===== src/rtl/io_function_decode_read_block.sv =====
// io_function_decode_read_block
// CPU-side read path for the 32-word IO register block. A CPU read strobe
// that hits the block either gets an immediate DEFAULT_DATA response
// (unmapped offset) or causes a one-cycle read enable to the selected
// peripheral, followed by a bounded wait for that peripheral's ack.
//
// Handshake: the CPU issues a single-cycle io_rd with cpu_addr. A mapped hit
// raises cpu_wait on the next cycle, and cpu_wait stays high until the
// response cycle. The response is a single cycle with cpu_rd_valid high and
// cpu_dout carrying the data. A strobe seen outside IDLE is dropped. On the
// peripheral side, re_x is a one-cycle request, and ack_x is sampled on each
// edge while waiting. Only the selected peripheral's ack is considered.
//
// All outputs come straight from flops. The combinational process only
// computes next-state values.
module io_function_decode_read_block #(
  parameter int                      DATA_WIDTH     = 16,
  parameter int                      ADDRESS_WIDTH  = 16,
  parameter int                      BLOCK_SIZE     = 5,
  parameter logic [ADDRESS_WIDTH-1:0] IO_BASE_ADDR  = 16'h1000,
  parameter logic [ADDRESS_WIDTH-1:0] IO_BASE_MASK  = {ADDRESS_WIDTH{1'b1}} << BLOCK_SIZE,
  parameter int                      TIMEOUT_CYCLES = 15,
  parameter logic [DATA_WIDTH-1:0]   DEFAULT_DATA   = 16'h0000
) (
  input  logic                     clk,
  input  logic                     rst,
  input  logic [ADDRESS_WIDTH-1:0] cpu_addr,
  input  logic                     io_rd,
  input  logic [DATA_WIDTH-1:0]    io_din_0,
  input  logic [DATA_WIDTH-1:0]    io_din_1,
  input  logic                     ack_0,
  input  logic                     ack_1,
  input  logic                     timeout_clr,
  output logic                     re_0,
  output logic                     re_1,
  output logic [DATA_WIDTH-1:0]    cpu_dout,
  output logic                     cpu_rd_valid,
  output logic                     cpu_wait,
  output logic                     timeout_flag
);

  // Counter is wide enough to hold TIMEOUT_CYCLES; a zero load is not legal.
  localparam int CW = (TIMEOUT_CYCLES < 1) ? 1 : $clog2(TIMEOUT_CYCLES + 1);
  localparam logic [CW-1:0]         CNT_LOAD = CW'(TIMEOUT_CYCLES);
  localparam logic [CW-1:0]         CNT_ZERO = '0;
  localparam logic [CW-1:0]         CNT_ONE  = CW'(1);
  localparam logic [BLOCK_SIZE-1:0] OFF_ZERO = '0;
  localparam logic [BLOCK_SIZE-1:0] OFF_ONE  = BLOCK_SIZE'(1);

  typedef enum logic [1:0] {
    IDLE  = 2'd0,
    ISSUE = 2'd1,
    WAIT  = 2'd2,
    RESP  = 2'd3
  } state_t;

  // FSM state, kept as a named signal so checkers can bind to it.
  state_t                  state;
  state_t                  state_next;

  logic [BLOCK_SIZE-1:0]   offset_q;
  logic [BLOCK_SIZE-1:0]   offset_next;
  logic [CW-1:0]           count_q;
  logic [CW-1:0]           count_next;

  logic                    re_0_next;
  logic                    re_1_next;
  logic [DATA_WIDTH-1:0]   cpu_dout_next;
  logic                    cpu_rd_valid_next;
  logic                    cpu_wait_next;
  logic                    timeout_set;
  logic                    timeout_flag_next;

  logic                    hit;
  logic [BLOCK_SIZE-1:0]   offset_in;
  logic                    offset_in_mapped;
  logic                    sel_ack;
  logic [DATA_WIDTH-1:0]   sel_din;

  // Address decode and the selected peripheral's ack/data. Only offsets 0
  // and 1 ever reach WAIT, so offset_q picks between the two peripherals.
  always_comb begin
    hit              = io_rd && ((cpu_addr & IO_BASE_MASK) == IO_BASE_ADDR);
    offset_in        = cpu_addr[BLOCK_SIZE-1:0];
    offset_in_mapped = (offset_in == OFF_ZERO) || (offset_in == OFF_ONE);
    sel_ack          = (offset_q == OFF_ONE) ? ack_1 : ack_0;
    sel_din          = (offset_q == OFF_ONE) ? io_din_1 : io_din_0;
  end

  // Next-state and next-output computation; every output is registered below.
  always_comb begin
    state_next        = state;
    offset_next       = offset_q;
    count_next        = count_q;
    re_0_next         = 1'b0;
    re_1_next         = 1'b0;
    cpu_dout_next     = cpu_dout;
    cpu_rd_valid_next = 1'b0;
    cpu_wait_next     = cpu_wait;
    timeout_set       = 1'b0;

    case (state)
      IDLE: begin
        if (hit) begin
          offset_next = offset_in;
          if (offset_in_mapped) begin
            // re pulse is launched here so it is high during the ISSUE cycle.
            state_next    = ISSUE;
            count_next    = CNT_LOAD;
            cpu_wait_next = 1'b1;
            re_0_next     = (offset_in == OFF_ZERO);
            re_1_next     = (offset_in == OFF_ONE);
          end else begin
            // Unmapped offset answers right away without touching a peripheral.
            state_next        = RESP;
            cpu_dout_next     = DEFAULT_DATA;
            cpu_rd_valid_next = 1'b1;
            cpu_wait_next     = 1'b0;
          end
        end
      end

      ISSUE: begin
        // The counter is deliberately not touched here; the ack window starts
        // with the first WAIT cycle.
        state_next = WAIT;
      end

      WAIT: begin
        if (sel_ack) begin
          // Ack beats an expiring counter on the same edge.
          state_next        = RESP;
          cpu_dout_next     = sel_din;
          cpu_rd_valid_next = 1'b1;
          cpu_wait_next     = 1'b0;
        end else if (count_q == CNT_ZERO) begin
          state_next        = RESP;
          cpu_dout_next     = DEFAULT_DATA;
          cpu_rd_valid_next = 1'b1;
          cpu_wait_next     = 1'b0;
          timeout_set       = 1'b1;
        end else begin
          count_next = count_q - CNT_ONE;
        end
      end

      RESP: begin
        // Any strobe landing on the response cycle is dropped.
        state_next = IDLE;
      end

      default: begin
        state_next    = IDLE;
        cpu_wait_next = 1'b0;
      end
    endcase

    // Sticky flag: a set on the same edge as a clear takes priority.
    timeout_flag_next = timeout_set | (timeout_flag & ~timeout_clr);
  end

  // State register and registered outputs; reset aborts any transfer in flight.
  always_ff @(posedge clk or negedge rst) begin
    if (!rst) begin
      state        <= IDLE;
      offset_q     <= '0;
      count_q      <= '0;
      re_0         <= 1'b0;
      re_1         <= 1'b0;
      cpu_dout     <= '0;
      cpu_rd_valid <= 1'b0;
      cpu_wait     <= 1'b0;
      timeout_flag <= 1'b0;
    end else begin
      state        <= state_next;
      offset_q     <= offset_next;
      count_q      <= count_next;
      re_0         <= re_0_next;
      re_1         <= re_1_next;
      cpu_dout     <= cpu_dout_next;
      cpu_rd_valid <= cpu_rd_valid_next;
      cpu_wait     <= cpu_wait_next;
      timeout_flag <= timeout_flag_next;
    end
  end

endmodule


===== config.mk =====
export PLATFORM = ihp-sg13g2
export DESIGN_NAME = io_function_decode_read_block
export DESIGN_NICKNAME = d
export VERILOG_FILES = /design/src/rtl/io_function_decode_read_block.sv
export SDC_FILE = /design/constraint.sdc
export NUM_CORES = 1
export LEC_CHECK = 0
export BUFFER_PORTS_ARGS = -buffer_cell sg13g2_buf_1
export CAP_MARGIN = 10
export CORE_MARGIN = 18
export CORE_UTILIZATION = 51
export CTS_BUF_LIST = sg13g2_buf_8
export DETAILED_ROUTE_END_ITERATION = 10
export GPL_TIMING_DRIVEN = 0
export PLACE_DENSITY = 0.83
export SLEW_MARGIN = 40
export SYNTH_ARGS = -nofsm -noshare
export SYNTH_HDL_FRONTEND = slang
export SYNTH_SLANG_ARGS = --single-unit

===== constraint.sdc =====
create_clock -name clk -period 1.42 [get_ports clk]
set_input_delay 0.213 -clock clk [delete_from_list [all_inputs] [get_ports clk]]
set_output_delay 0.213 -clock clk [all_outputs]
set_load 0.005 [all_outputs]

Word-level counts from Yosys, hierarchy flattened --
Cells that the tools add are included. Widths: inputs -> output; s select.
Storage, ports and cells: register bits after elaboration 32, bits in latches 0, bits in writable memories 0, bits in read-only memories 0, bits of input ports 54, output and inout port bits 21, logic and storage cells 71, memories 0
Operators by class: add/sub/neg operators 1, $mul 0, divide/modulo/power cells 0, magnitude comparators 0, eq/ne operators 12, shift-type cells 0, multiplexer cells 35, bitwise logic cells 3, reduce and logical (&&, ||, !) cells 11
Operators with widths (number):
- $mux 16 | 5
- $pmux 16 s2 | 1
- $mux 1 | 17
- $mux 4 | 4
- $eq 11x8->1 const B | 1
- $eq 5x1->1 const B | 2
- $ne 2x2->1 const B | 5
- $mux 2 | 4
- $pmux 2 s4 | 1
- $pmux 4 s2 | 1
- $logic_not 5->1 | 1
- $reduce_and 5->1 | 1
- $eq 2x2->1 const B | 2
- $logic_not 4->1 | 1
- $pmux 1 s2 | 2
- $reduce_and 2->1 | 2
- $reduce_and 4->1 | 1
- $sub 4x1->4 const B | 1
- $ne 3x3->1 const B | 1
- $reduce_and 3->1 | 1
- $eq 2x1->1 const B | 1
- $logic_not 2->1 | 1
- $reduce_bool 2->1 | 1
- $and 1x1->1 | 1
- other kinds (4) | 4

Longest topological paths before layout --
Gate-level depths: netlist of the first run.
word-level depth 5, gate-level depth with buffers 8, mapped depth without buffers 5

Worst setup path before layout of the first run --
Ideal clock, no wire load.
path kind input -> register, start in cpu_addr[5], end reg cpu_dout[15], library setup time 0.119 ns, arrival time 1.071 ns, required time 1.301 ns, setup slack 0.230 ns, cell stages on the path 8, buffers on the path 3, path through nor4_1 -> nand4_1 -> buf_1 -> o21ai_1 -> nand2b_1 -> buf_8 -> buf_16 -> a21o_1
On the way: cells in the longest elaborated chain, start to end 4
Ends and longest elaborated chain:
- start: declaration | RTL line 27 | input logic [ADDRESS_WIDTH-1:0] cpu_addr,
- $eq 11x8->1 | RTL line 83 | hit = io_rd && ((cpu_addr & IO_BASE_MASK) == IO_BASE_ADDR);
- $logic_and 1x1->1 | RTL line 83
- $ne 2x2->1 (no line)
- $reduce_and 4->1 (no line)
- end signal: assignment | RTL line 180 | cpu_dout <= cpu_dout_next;
- end: declaration | RTL line 36 | output logic [DATA_WIDTH-1:0] cpu_dout,
Every way passes these cells. A chain may end at the register's enable or synchronous reset.

Worst setup path in the final report of the first run --
start reg offset_q[4], end reg cpu_dout[8]
On the way: cells in the longest elaborated chain, start to end 4, elaborated cells on any way between the ends 7, classes of those cells 2 x eq/ne; 4 x mux; 1 x reduce/logical
Ends and longest elaborated chain:
- start: declaration | RTL line 61 | logic [BLOCK_SIZE-1:0] offset_q;
- start signal: assignment | RTL line 176 | offset_q <= offset_next;
- $eq 5x1->1 * | RTL line 86, 87
- $mux 1 or $mux 16 (tied branches) | RTL line 86, 87
- $ne 3x3->1 (no line) or $mux 16 (tied branches)
- $reduce_and 4->1 (no line) or $pmux 16 s2 (tied branches)
Mark *: on every way between the ends. The rest lies on a longest branch, timed or not.

==> flow_summary.json, run 1 <==
{
  "ir_drop_uv": 6500,
  "fin_util": 0.697,
  "hold_viol": 0,
  "yosysTopAreaCell": "dfrbpq_1",
  "drt-total-wl_um": 6880,
  "first_global_vias": 1642,
  "drt_iter0_markers": 148,
  "clkTransAtPathRegs_ns": 0.03,
  "yosys-top-cells-area": "dfrbpq_1 51%, nand3_1 10%, a21o_1 6.7%",
  "cp_data_arrival_time_ns": 1.38,
  "grt_max_degree": 9,
  "dp_cells": 261,
  "cts_tree": "done",
  "cts_buffer_depth": 2,
  "wl_per_cell_um": 24.6,
  "pin_count": 75,
  "cts_inserted_buffers": 9,
  "clock_sinks": 32,
  "synthesis.nets": 229,
  "ys_seq_area_frac": 0.514,
  "crit_fanout": 8,
  "place_congestion": 0.564,
  "status": "completed",
  "end_kind": "flip-flop",
  "final_common_cell": "buf_1",
  "dieArea_mm2": 0.0128,
  "fanout_violations": 0,
  "root_buffer": "buf_8",
  "syn-cell-area_mm2": 0.00305,
  "antenna_found_initial": 0,
  "slew_violations": 0,
  "n_antenna_cell": 0,
  "fillers": 278,
  "crit_type": "flip-flop to flip-flop",
  "grt_pass1_wl_um": 10500,
  "syn_area_per_cell_um2": 17.4,
  "rsz0062_at_grt": "true",
  "h-tree-depth": 3,
  "yosysTopAreaCellShare": 0.514,
  "synth_cell_types": 29,
  "fin_crit_ns": 1.33,
  "power_density_mw_per_mm2": 818,
  "drive_gt1_frac": 0.0786,
  "firstDrtPassIters": 4,
  "start_util": 0.526,
  "skew_ns": 0.00287,
  "crit_required_ns": 1.47,
  "syn_to_final_growth_pct": 32.6,
  "drc": 0,
  "fin_crit_sh": 0.937,
  "overflow": 0,
  "die_h_um": 113,
  "cp-start-kind": "flip-flop",
  "layout.nets": 336,
  "tns_ns": 0,
  "instances_no_fill": 280,
  "vias": 1614,
  "core_mm2": 0.00581,
  "setup_viol": 0,
  "io_buffer_count": 72,
  "ant_nets": 0,
  "fmax_mhz": 751,
  "taps": 0,
  "synth_cells": 175,
  "final_cell_mix": "100 x buf_1, 34 x nand3_1, 31 x dfrbpq_1",
  "relSlewSlack": 0.795,
  "timing.hold.ws_ns": 0.192,
  "worstHoldPathType": "input pin to flip-flop",
  "yosysWarnings": 1,
  "leakagePower_nw": 137,
  "p_total_mw": 3.31,
  "worst-slew-pin-transition_ns": 0.514,
  "clk_latency_ns": 0.17,
  "hpwl_um": 5420,
  "viasPerCell": 5.76,
  "die_x_um": 113,
  "grt_use_total": 0.0762,
  "ys_ff_latch": 32,
  "rows": 20,
  "cap_violations": 0
}
[metrics by stage]
| stage | setup WS, ns | instance area [um2] |
|---|---|---|
| detailed placement | -0.269 | 3680 |
| global route | -0.0118 | 4050 |
| global placement | 0.0442 | 3570 |
| CTS | 0.000827 | 3920 |
| finish | 0.0889 | 4050 |
| floorplan | 0.230 | 3050 |
[worst max-delay path, cell delays in order, from the launching register on]
cell and delay [ns]:
dfrbpq_2 0.18, nand2b_2 0.11, or4_1 0.21, buf_8 0.09, buf_16 0.07, a221oi_1 0.14
nand2b_2 0.17, buf_16 0.09, buf_16 0.07, a21o_1 0.09
[state kept, by name, summed over array words and instances (netlist names)]
name          count
offset_q          5
re_1              1
timeout_flag      1
count_q           4
cpu_dout         16
re_0              1
cpu_rd_valid      1
cpu_wait          1
state             2
[repair_timing]
item	in CTS	in global routing
setup endpoints to repair	17	16
setup buffers	2	9
resized for setup	4	9
pin swaps	1	8
hold buffers	0	0
cloned	0	0
[metal layers]
metal	track usage	part of all wire	up-vias	wire length (um)
Metal1	-	-	874	-
Metal2	0.191	0.51	714	3540
Metal3	0.122	0.47	26	3250
Metal4	0	0.013	0	92
Metal5	0	0	-	0
[report_power, final]
| part | total, mW | internal, mW | switching, mW |
|---|---|---|---|
| logic | 0.853 | 0.455 | 0.398 |
| clock network | 0.707 | 0.463 | 0.244 |
| registers | 1.75 | 1.63 | 0.123 |
| total | 3.31 | 2.55 | 0.765 |
[Yosys cell counts, drive strengths merged]
master / count
and2: 2
nand3: 34
nand4: 1
nor3: 3
or2: 1
nor4: 5
nand2: 6
buf: 12
nand2b: 4
inv: 5
nor2b: 4
a21o: 16
a21oi: 18
o21ai: 5
and3: 2
a221oi: 4
or4: 3
a22oi: 3
xnor2: 1
dfrbpq: 32
mux2: 5
nor2: 9
[path summary, 6_finish.rpt]
path | start | end | slack (ns) | cells after the start
worst max-delay path | offset_q[4] | cpu_dout[8] | 0.09 | 9
worst max register to register | offset_q[4] | cpu_dout[8] | 0.09 | 9
worst min register to register | timeout_flag | timeout_flag | 0.29 | 2
worst min-delay path | cpu_addr[0] | re_0 | 0.19 | 2
max in group asynchronous | rst | cpu_dout[2] | 0.47 | 4
min in group asynchronous | rst | cpu_dout[9] | 0.39 | 2
[final cells by class]
type	count	area (um2)	area share
plain buffers	11	136	0.0336
multi-input cells	126	1310	0.324
repair buffers	97	791	0.195
flip-flops and latches	32	1570	0.388
inverters	5	27.2	0.00672
clock buffers	9	212	0.0524
[kinds of logic (layout without fill, tap and decap cells)]
kind of cell    Yosys count  in the layout  synth area share
mux                       5              5            0.0297
compound gates           46             46             0.165
simple gates             74             74             0.229
flops                    32             32             0.514
buf+inv                  17            122            0.0583
xor+xnor                  1              1           0.00476
Note: power is estimated with default switching activity, not from simulation.
==> run 2: changes to the inputs <==
==> constraint.sdc (replaced) <==
create_clock -name clk -period 1.4 [get_ports clk]
set_input_delay 0.21 -clock clk [delete_from_list [all_inputs] [get_ports clk]]
set_output_delay 0.21 -clock clk [all_outputs]
set_load 0.005 [all_outputs]
==> flow_summary.json, run 2 (synthesis results as in run 1) <==
{
  "drc": 0,
  "leakagePower_nw": 139,
  "rsz0062_at_grt": "true",
  "grt_pass1_wl_um": 10500,
  "place_congestion": 0.564,
  "grt_use_total": 0.0763,
  "hpwl_um": 5420,
  "slowest_stage": "or4_1",
  "instances_no_fill": 276,
  "syn_to_final_growth_pct": 31.6,
  "wl_metal3_um": 3220,
  "antenna_found_initial": 0,
  "crit_chain": "nand2b_2 > or4_1 > buf_8 > buf_16 > a221oi_1 > nand2b_2 > buf_16 > buf_16 > a21o_1",
  "setup_viol": 0,
  "start_util": 0.526,
  "routed.top_layer": "Metal4",
  "status": "completed",
  "cp_common_cell": "buf_16",
  "crit_required_ns": 1.45,
  "cts_buffer_depth": 2,
  "grt_max_degree": 9,
  "power.switching_mw": 0.775,
  "top_regs": "cpu_dout: 16 flops, offset_q: 5 flops, count_q: 4 flops",
  "pwr-share-clk": 0.214,
  "first_global_vias": 1643,
  "swShare": 0.231,
  "pin_count": 75,
  "cp-start-kind": "flip-flop",
  "n_antenna_cell": 0,
  "taps": 0,
  "wl_per_cell_um": 24.7,
  "worst-slew-pin-transition_ns": 0.514,
  "wl_metal2_um": 3560,
  "viasPerCell": 5.71,
  "slew_violations": 0,
  "critical_path.max_stage_delay_ns": 0.19,
  "layout.nets": 332,
  "fanout_violations": 0,
  "cap_violations": 0,
  "largest_register": "cpu_dout",
  "combPwrFrac": 0.258,
  "overflow": 0,
  "clkTransAtPathRegs_ns": 0.03,
  "relSlewSlack": 0.795,
  "cts_inserted_buffers": 9,
  "rows": 20,
  "drt-total-wl_um": 6820,
  "clock_sinks": 32,
  "clk_latency_ns": 0.17,
  "fmax_mhz": 765,
  "ir_drop_uv": 6580,
  "hold_buffers": 0,
  "final_cell_mix": "98 x buf_1, 34 x nand3_1, 31 x dfrbpq_1",
  "end_kind": "flip-flop",
  "drt_iter0_markers": 155,
  "crit_fanout": 8,
  "fin_crit_ns": 1.31,
  "drive_gt1_frac": 0.0725,
  "p_seq_frac": 0.529,
  "fin_util": 0.692,
  "dp_cells": 261,
  "ant_nets": 0,
  "worstHoldPathType": "input pin to flip-flop",
  "vias": 1576,
  "setup_slack_ns": 0.0934,
  "io_buffer_count": 72,
  "fin_crit_sh": 0.933,
  "crit_family": "simple AND/OR/NAND/NOR gates",
  "largest_reg_flops": 16,
  "skew_ns": 0.00332,
  "hold_viol": 0,
  "dr_wl_metal4_um": 34,
  "final_common_cell": "buf_1",
  "core_mm2": 0.00581,
  "die_x_um": 113,
  "die_h_um": 113,
  "h-tree-depth": 3,
  "cp_data_arrival_time_ns": 1.36,
  "power_density_mw_per_mm2": 836,
  "p_int_mw": 2.58,
  "dieArea_mm2": 0.0128,
  "firstDrtPassIters": 4,
  "root_buffer": "buf_8",
  "crit_type": "flip-flop to flip-flop",
  "pre_cts_slack_ns": -0.289,
  "cts_tree": "done",
  "critPathBufInv": 4
}
-- run 2: changes by cell type in the layout (fill, tap and decap cells not counted), sizes merged --
cell and delta:
buf -4
-- run 2: worst reg2reg max path, stage by stage, from the launching register on --
cell,delay [ns]
dfrbpq_2,0.18
nand2b_2,0.11
or4_1,0.19
buf_8,0.09
buf_16,0.07
a221oi_1,0.14
nand2b_2,0.17
buf_16,0.09
buf_16,0.07
a21o_1,0.10
-- run 2: power groups by stage --
stage	registers (mW)	clock network (mW)	logic [mW]
5_1_grt	1.80	0.772	0.962
3_3_place_gp	1.77	0	0.765
3_5_place_dp	1.78	0	0.811
4_1_cts	1.77	0.730	0.858
6_report	1.77	0.718	0.865
2_1_floorplan	1.76	0	0.512
-- run 2: cell type report --
type                            instances  area (um2)
Timing Repair Buffer                   93         758
Buffer                                 11         136
Clock buffer                            9         212
Fill cell                             276        1790
Inverter                                5        27.2
Sequential cell                        32        1570
Multi-Input combinational cell        126        1310
-- run 2: worst paths after layout --
check / end / cells after the start / start / slack (ns)
max: cpu_dout[8] / 9 / offset_q[4] / 0.09
min: re_0 / 2 / cpu_addr[0] / 0.19
max in group asynchronous: cpu_dout[2] / 4 / rst / 0.46
min in group asynchronous: cpu_dout[4] / 2 / rst / 0.38
min reg2reg: timeout_flag / 2 / timeout_flag / 0.29
max reg2reg: cpu_dout[8] / 9 / offset_q[4] / 0.09
-- run 2: repair_timing --
item	in CTS	in global routing
gates resized for setup	6	6
pin swaps	3	4
endpoints found under the setup margin	17	17
gates cloned	0	0
setup buffers	4	3
-- run 2: metrics by stage --
step	TNS, ns	hold slack [ns]	power, mW	instance area (um2)
global placement	0	0.282	2.54	3570
detailed placement	-2.46	0.291	2.59	3680
floorplan	0	0.266	2.28	3050
global route	-0.0209	0.205	3.53	4020
CTS	0	0.184	3.36	3940
finish	0	0.189	3.36	4020
-- run 2: per-layer routing --
layer | global-route usage | up-vias
Metal3 | 0.122 | 9
Metal4 | 0 | 0
Metal5 | 0 | -
Metal1 | - | 864
Metal2 | 0.191 | 703
==> run 3: changes to the inputs <==
--- a/config.mk
+++ b/config.mk
@@ -8,12 +8,12 @@
 export BUFFER_PORTS_ARGS = -buffer_cell sg13g2_buf_1
 export CAP_MARGIN = 10
 export CORE_MARGIN = 18
-export CORE_UTILIZATION = 51
-export CTS_BUF_LIST = sg13g2_buf_8
+export CORE_UTILIZATION = 49
 export DETAILED_ROUTE_END_ITERATION = 10
 export GPL_TIMING_DRIVEN = 0
-export PLACE_DENSITY = 0.83
+export PLACE_DENSITY = 0.81
 export SLEW_MARGIN = 40
 export SYNTH_ARGS = -nofsm -noshare
 export SYNTH_HDL_FRONTEND = slang
 export SYNTH_SLANG_ARGS = --single-unit
+export TNS_END_PERCENT = 5
==> flow_summary.json, run 3 (synthesis results as in run 1) <==
{
  "cts_tree": "done",
  "hold_buffers": 0,
  "grt_use_total": 0.0719,
  "h-tree-depth": 3,
  "rsz0062_at_grt": "true",
  "worst-slew-pin-transition_ns": 0.444,
  "place_congestion": 0.540,
  "drt_iter0_markers": 132,
  "crit_type": "flip-flop to flip-flop",
  "wl_metal3_um": 3250,
  "slowest_stage": "dfrbpq_2",
  "die_h_um": 115,
  "ir_drop_uv": 5410,
  "die_x_um": 115,
  "core_mm2": 0.00591,
  "drc": 0,
  "taps": 0,
  "fanout_violations": 0,
  "relSlewSlack": 0.823,
  "dr_wl_metal4_um": 121,
  "cap_violations": 0,
  "layout.nets": 334,
  "fin_crit_ns": 1.34,
  "largest_reg_flops": 16,
  "slew_violations": 0,
  "top_regs": "cpu_dout: 16 flops, offset_q: 5 flops, count_q: 4 flops",
  "hold_viol": 0,
  "dieArea_mm2": 0.0132,
  "drt-total-wl_um": 6770,
  "crit_fanout": 8,
  "root_buffer": "buf_4",
  "cp_common_cell": "buf_8",
  "overflow": 0,
  "cp-start-kind": "flip-flop",
  "worstHoldPathType": "input pin to flip-flop",
  "grt_pass1_wl_um": 10200,
  "rows": 20,
  "fin_crit_sh": 0.958,
  "critical_path.max_stage_delay_ns": 0.19,
  "ant_nets": 0,
  "power_density_mw_per_mm2": 787,
  "crit_chain": "nand2b_2 > or4_1 > buf_4 > buf_8 > a221oi_1 > nand2b_1 > buf_8 > buf_16 > buf_8 > a21o_1",
  "final_cell_mix": "98 x buf_1, 34 x nand3_1, 31 x dfrbpq_1",
  "viasPerCell": 5.82,
  "n_antenna_cell": 0,
  "status": "completed",
  "pin_count": 75,
  "first_global_vias": 1621,
  "cts_buffer_depth": 2,
  "fillers": 290,
  "io_buffer_count": 72,
  "final_common_cell": "buf_1",
  "end_kind": "flip-flop",
  "cts_inserted_buffers": 9,
  "fmax_mhz": 745,
  "setup_viol": 0,
  "start_util": 0.516,
  "clock_sinks": 32,
  "clkTransAtPathRegs_ns": 0.04,
  "skew_ns": 0.00511,
  "hpwl_um": 5380,
  "tns_ns": 0,
  "firstDrtPassIters": 4,
  "p_total_mw": 3.07,
  "cp_data_arrival_time_ns": 1.45,
  "leakagePower_nw": 147,
  "crit_required_ns": 1.51,
  "vias": 1619,
  "drive_gt1_frac": 0.0755,
  "clk_latency_ns": 0.22,
  "syn_to_final_growth_pct": 28.1,
  "critPathBufInv": 5,
  "wl_metal2_um": 3400,
  "crit_family": "simple AND/OR/NAND/NOR gates",
  "grt_max_degree": 9,
  "largest_register": "cpu_dout",
  "wl_per_cell_um": 24.3,
  "fin_util": 0.661,
  "antenna_found_initial": 0
}
-- run 3: cell count changes in the layout (fill, tap and decap cells not counted), sizes merged --
cell  delta
buf      +2
-- run 3: final cells by class --
cell class	count	area, um2	share of cell area
Multi-Input combinational cell	126	1310	0.334
Inverter	5	27.2	0.00696
Sequential cell	32	1570	0.402
Clock buffer	9	131	0.0334
Buffer	12	151	0.0385
Timing Repair Buffer	94	724	0.185
-- run 3: path summary, 6_finish.rpt --
check                             startpoint           end  slack [ns]  cells after the start
worst max-delay path             offset_q[4]   cpu_dout[6]        0.06                     10
worst min-delay path             cpu_addr[0]          re_0        0.14                      2
worst max register to register   offset_q[4]   cpu_dout[6]        0.06                     10
worst min register to register  timeout_flag  timeout_flag        0.29                      2
max in group asynchronous                rst    count_q[3]        0.55                      4
min in group asynchronous                rst   cpu_dout[0]        0.28                      2
-- run 3: repair_timing --
item	4_1_cts	5_1_grt
setup buffers	2	6
cloned	0	0
gates resized for setup	6	2
endpoints found under the setup margin	17	14
pin swaps	1	2
-- run 3: per-layer routing --
| layer | GRT usage | share of wire | up-vias |
|---|---|---|---|
| Metal2 | 0.172 | 0.50 | 716 |
| Metal4 | 0 | 0.018 | 0 |
| Metal3 | 0.121 | 0.48 | 32 |
| Metal5 | 0 | 0 | - |
| Metal1 | - | - | 871 |
-- run 3: power breakdown --
part           switching [mW]  total [mW]  internal [mW]
Combinational           0.402       0.860          0.458
Sequential              0.120        1.77           1.65
Clock                   0.213       0.448          0.235
Total                   0.735        3.07           2.34
-- run 3: stage by stage --
stage | setup WS [ns] | area [um2] | instances | hold slack, ns
final | 0.0582 | 3910 | 278 | 0.138
after floorplan | 0.213 | 3050 | 175 | 0.266
after detailed placement | -0.272 | 3680 | 261 | 0.291
after global routing | -0.00837 | 3910 | 278 | 0.127
after global placement | 0.0369 | 3570 | 247 | 0.280
after CTS | 0.0296 | 3850 | 272 | 0.125
-- run 3: worst reg2reg max path, delay by kind of cell, from the launching register on --
| kind | cells | stage delay [ns] |
|---|---|---|
| compound gates | 2 | 0.25 |
| buf+inv | 5 | 0.39 |
| flops | 1 | 0.19 |
| simple gates | 3 | 0.40 |
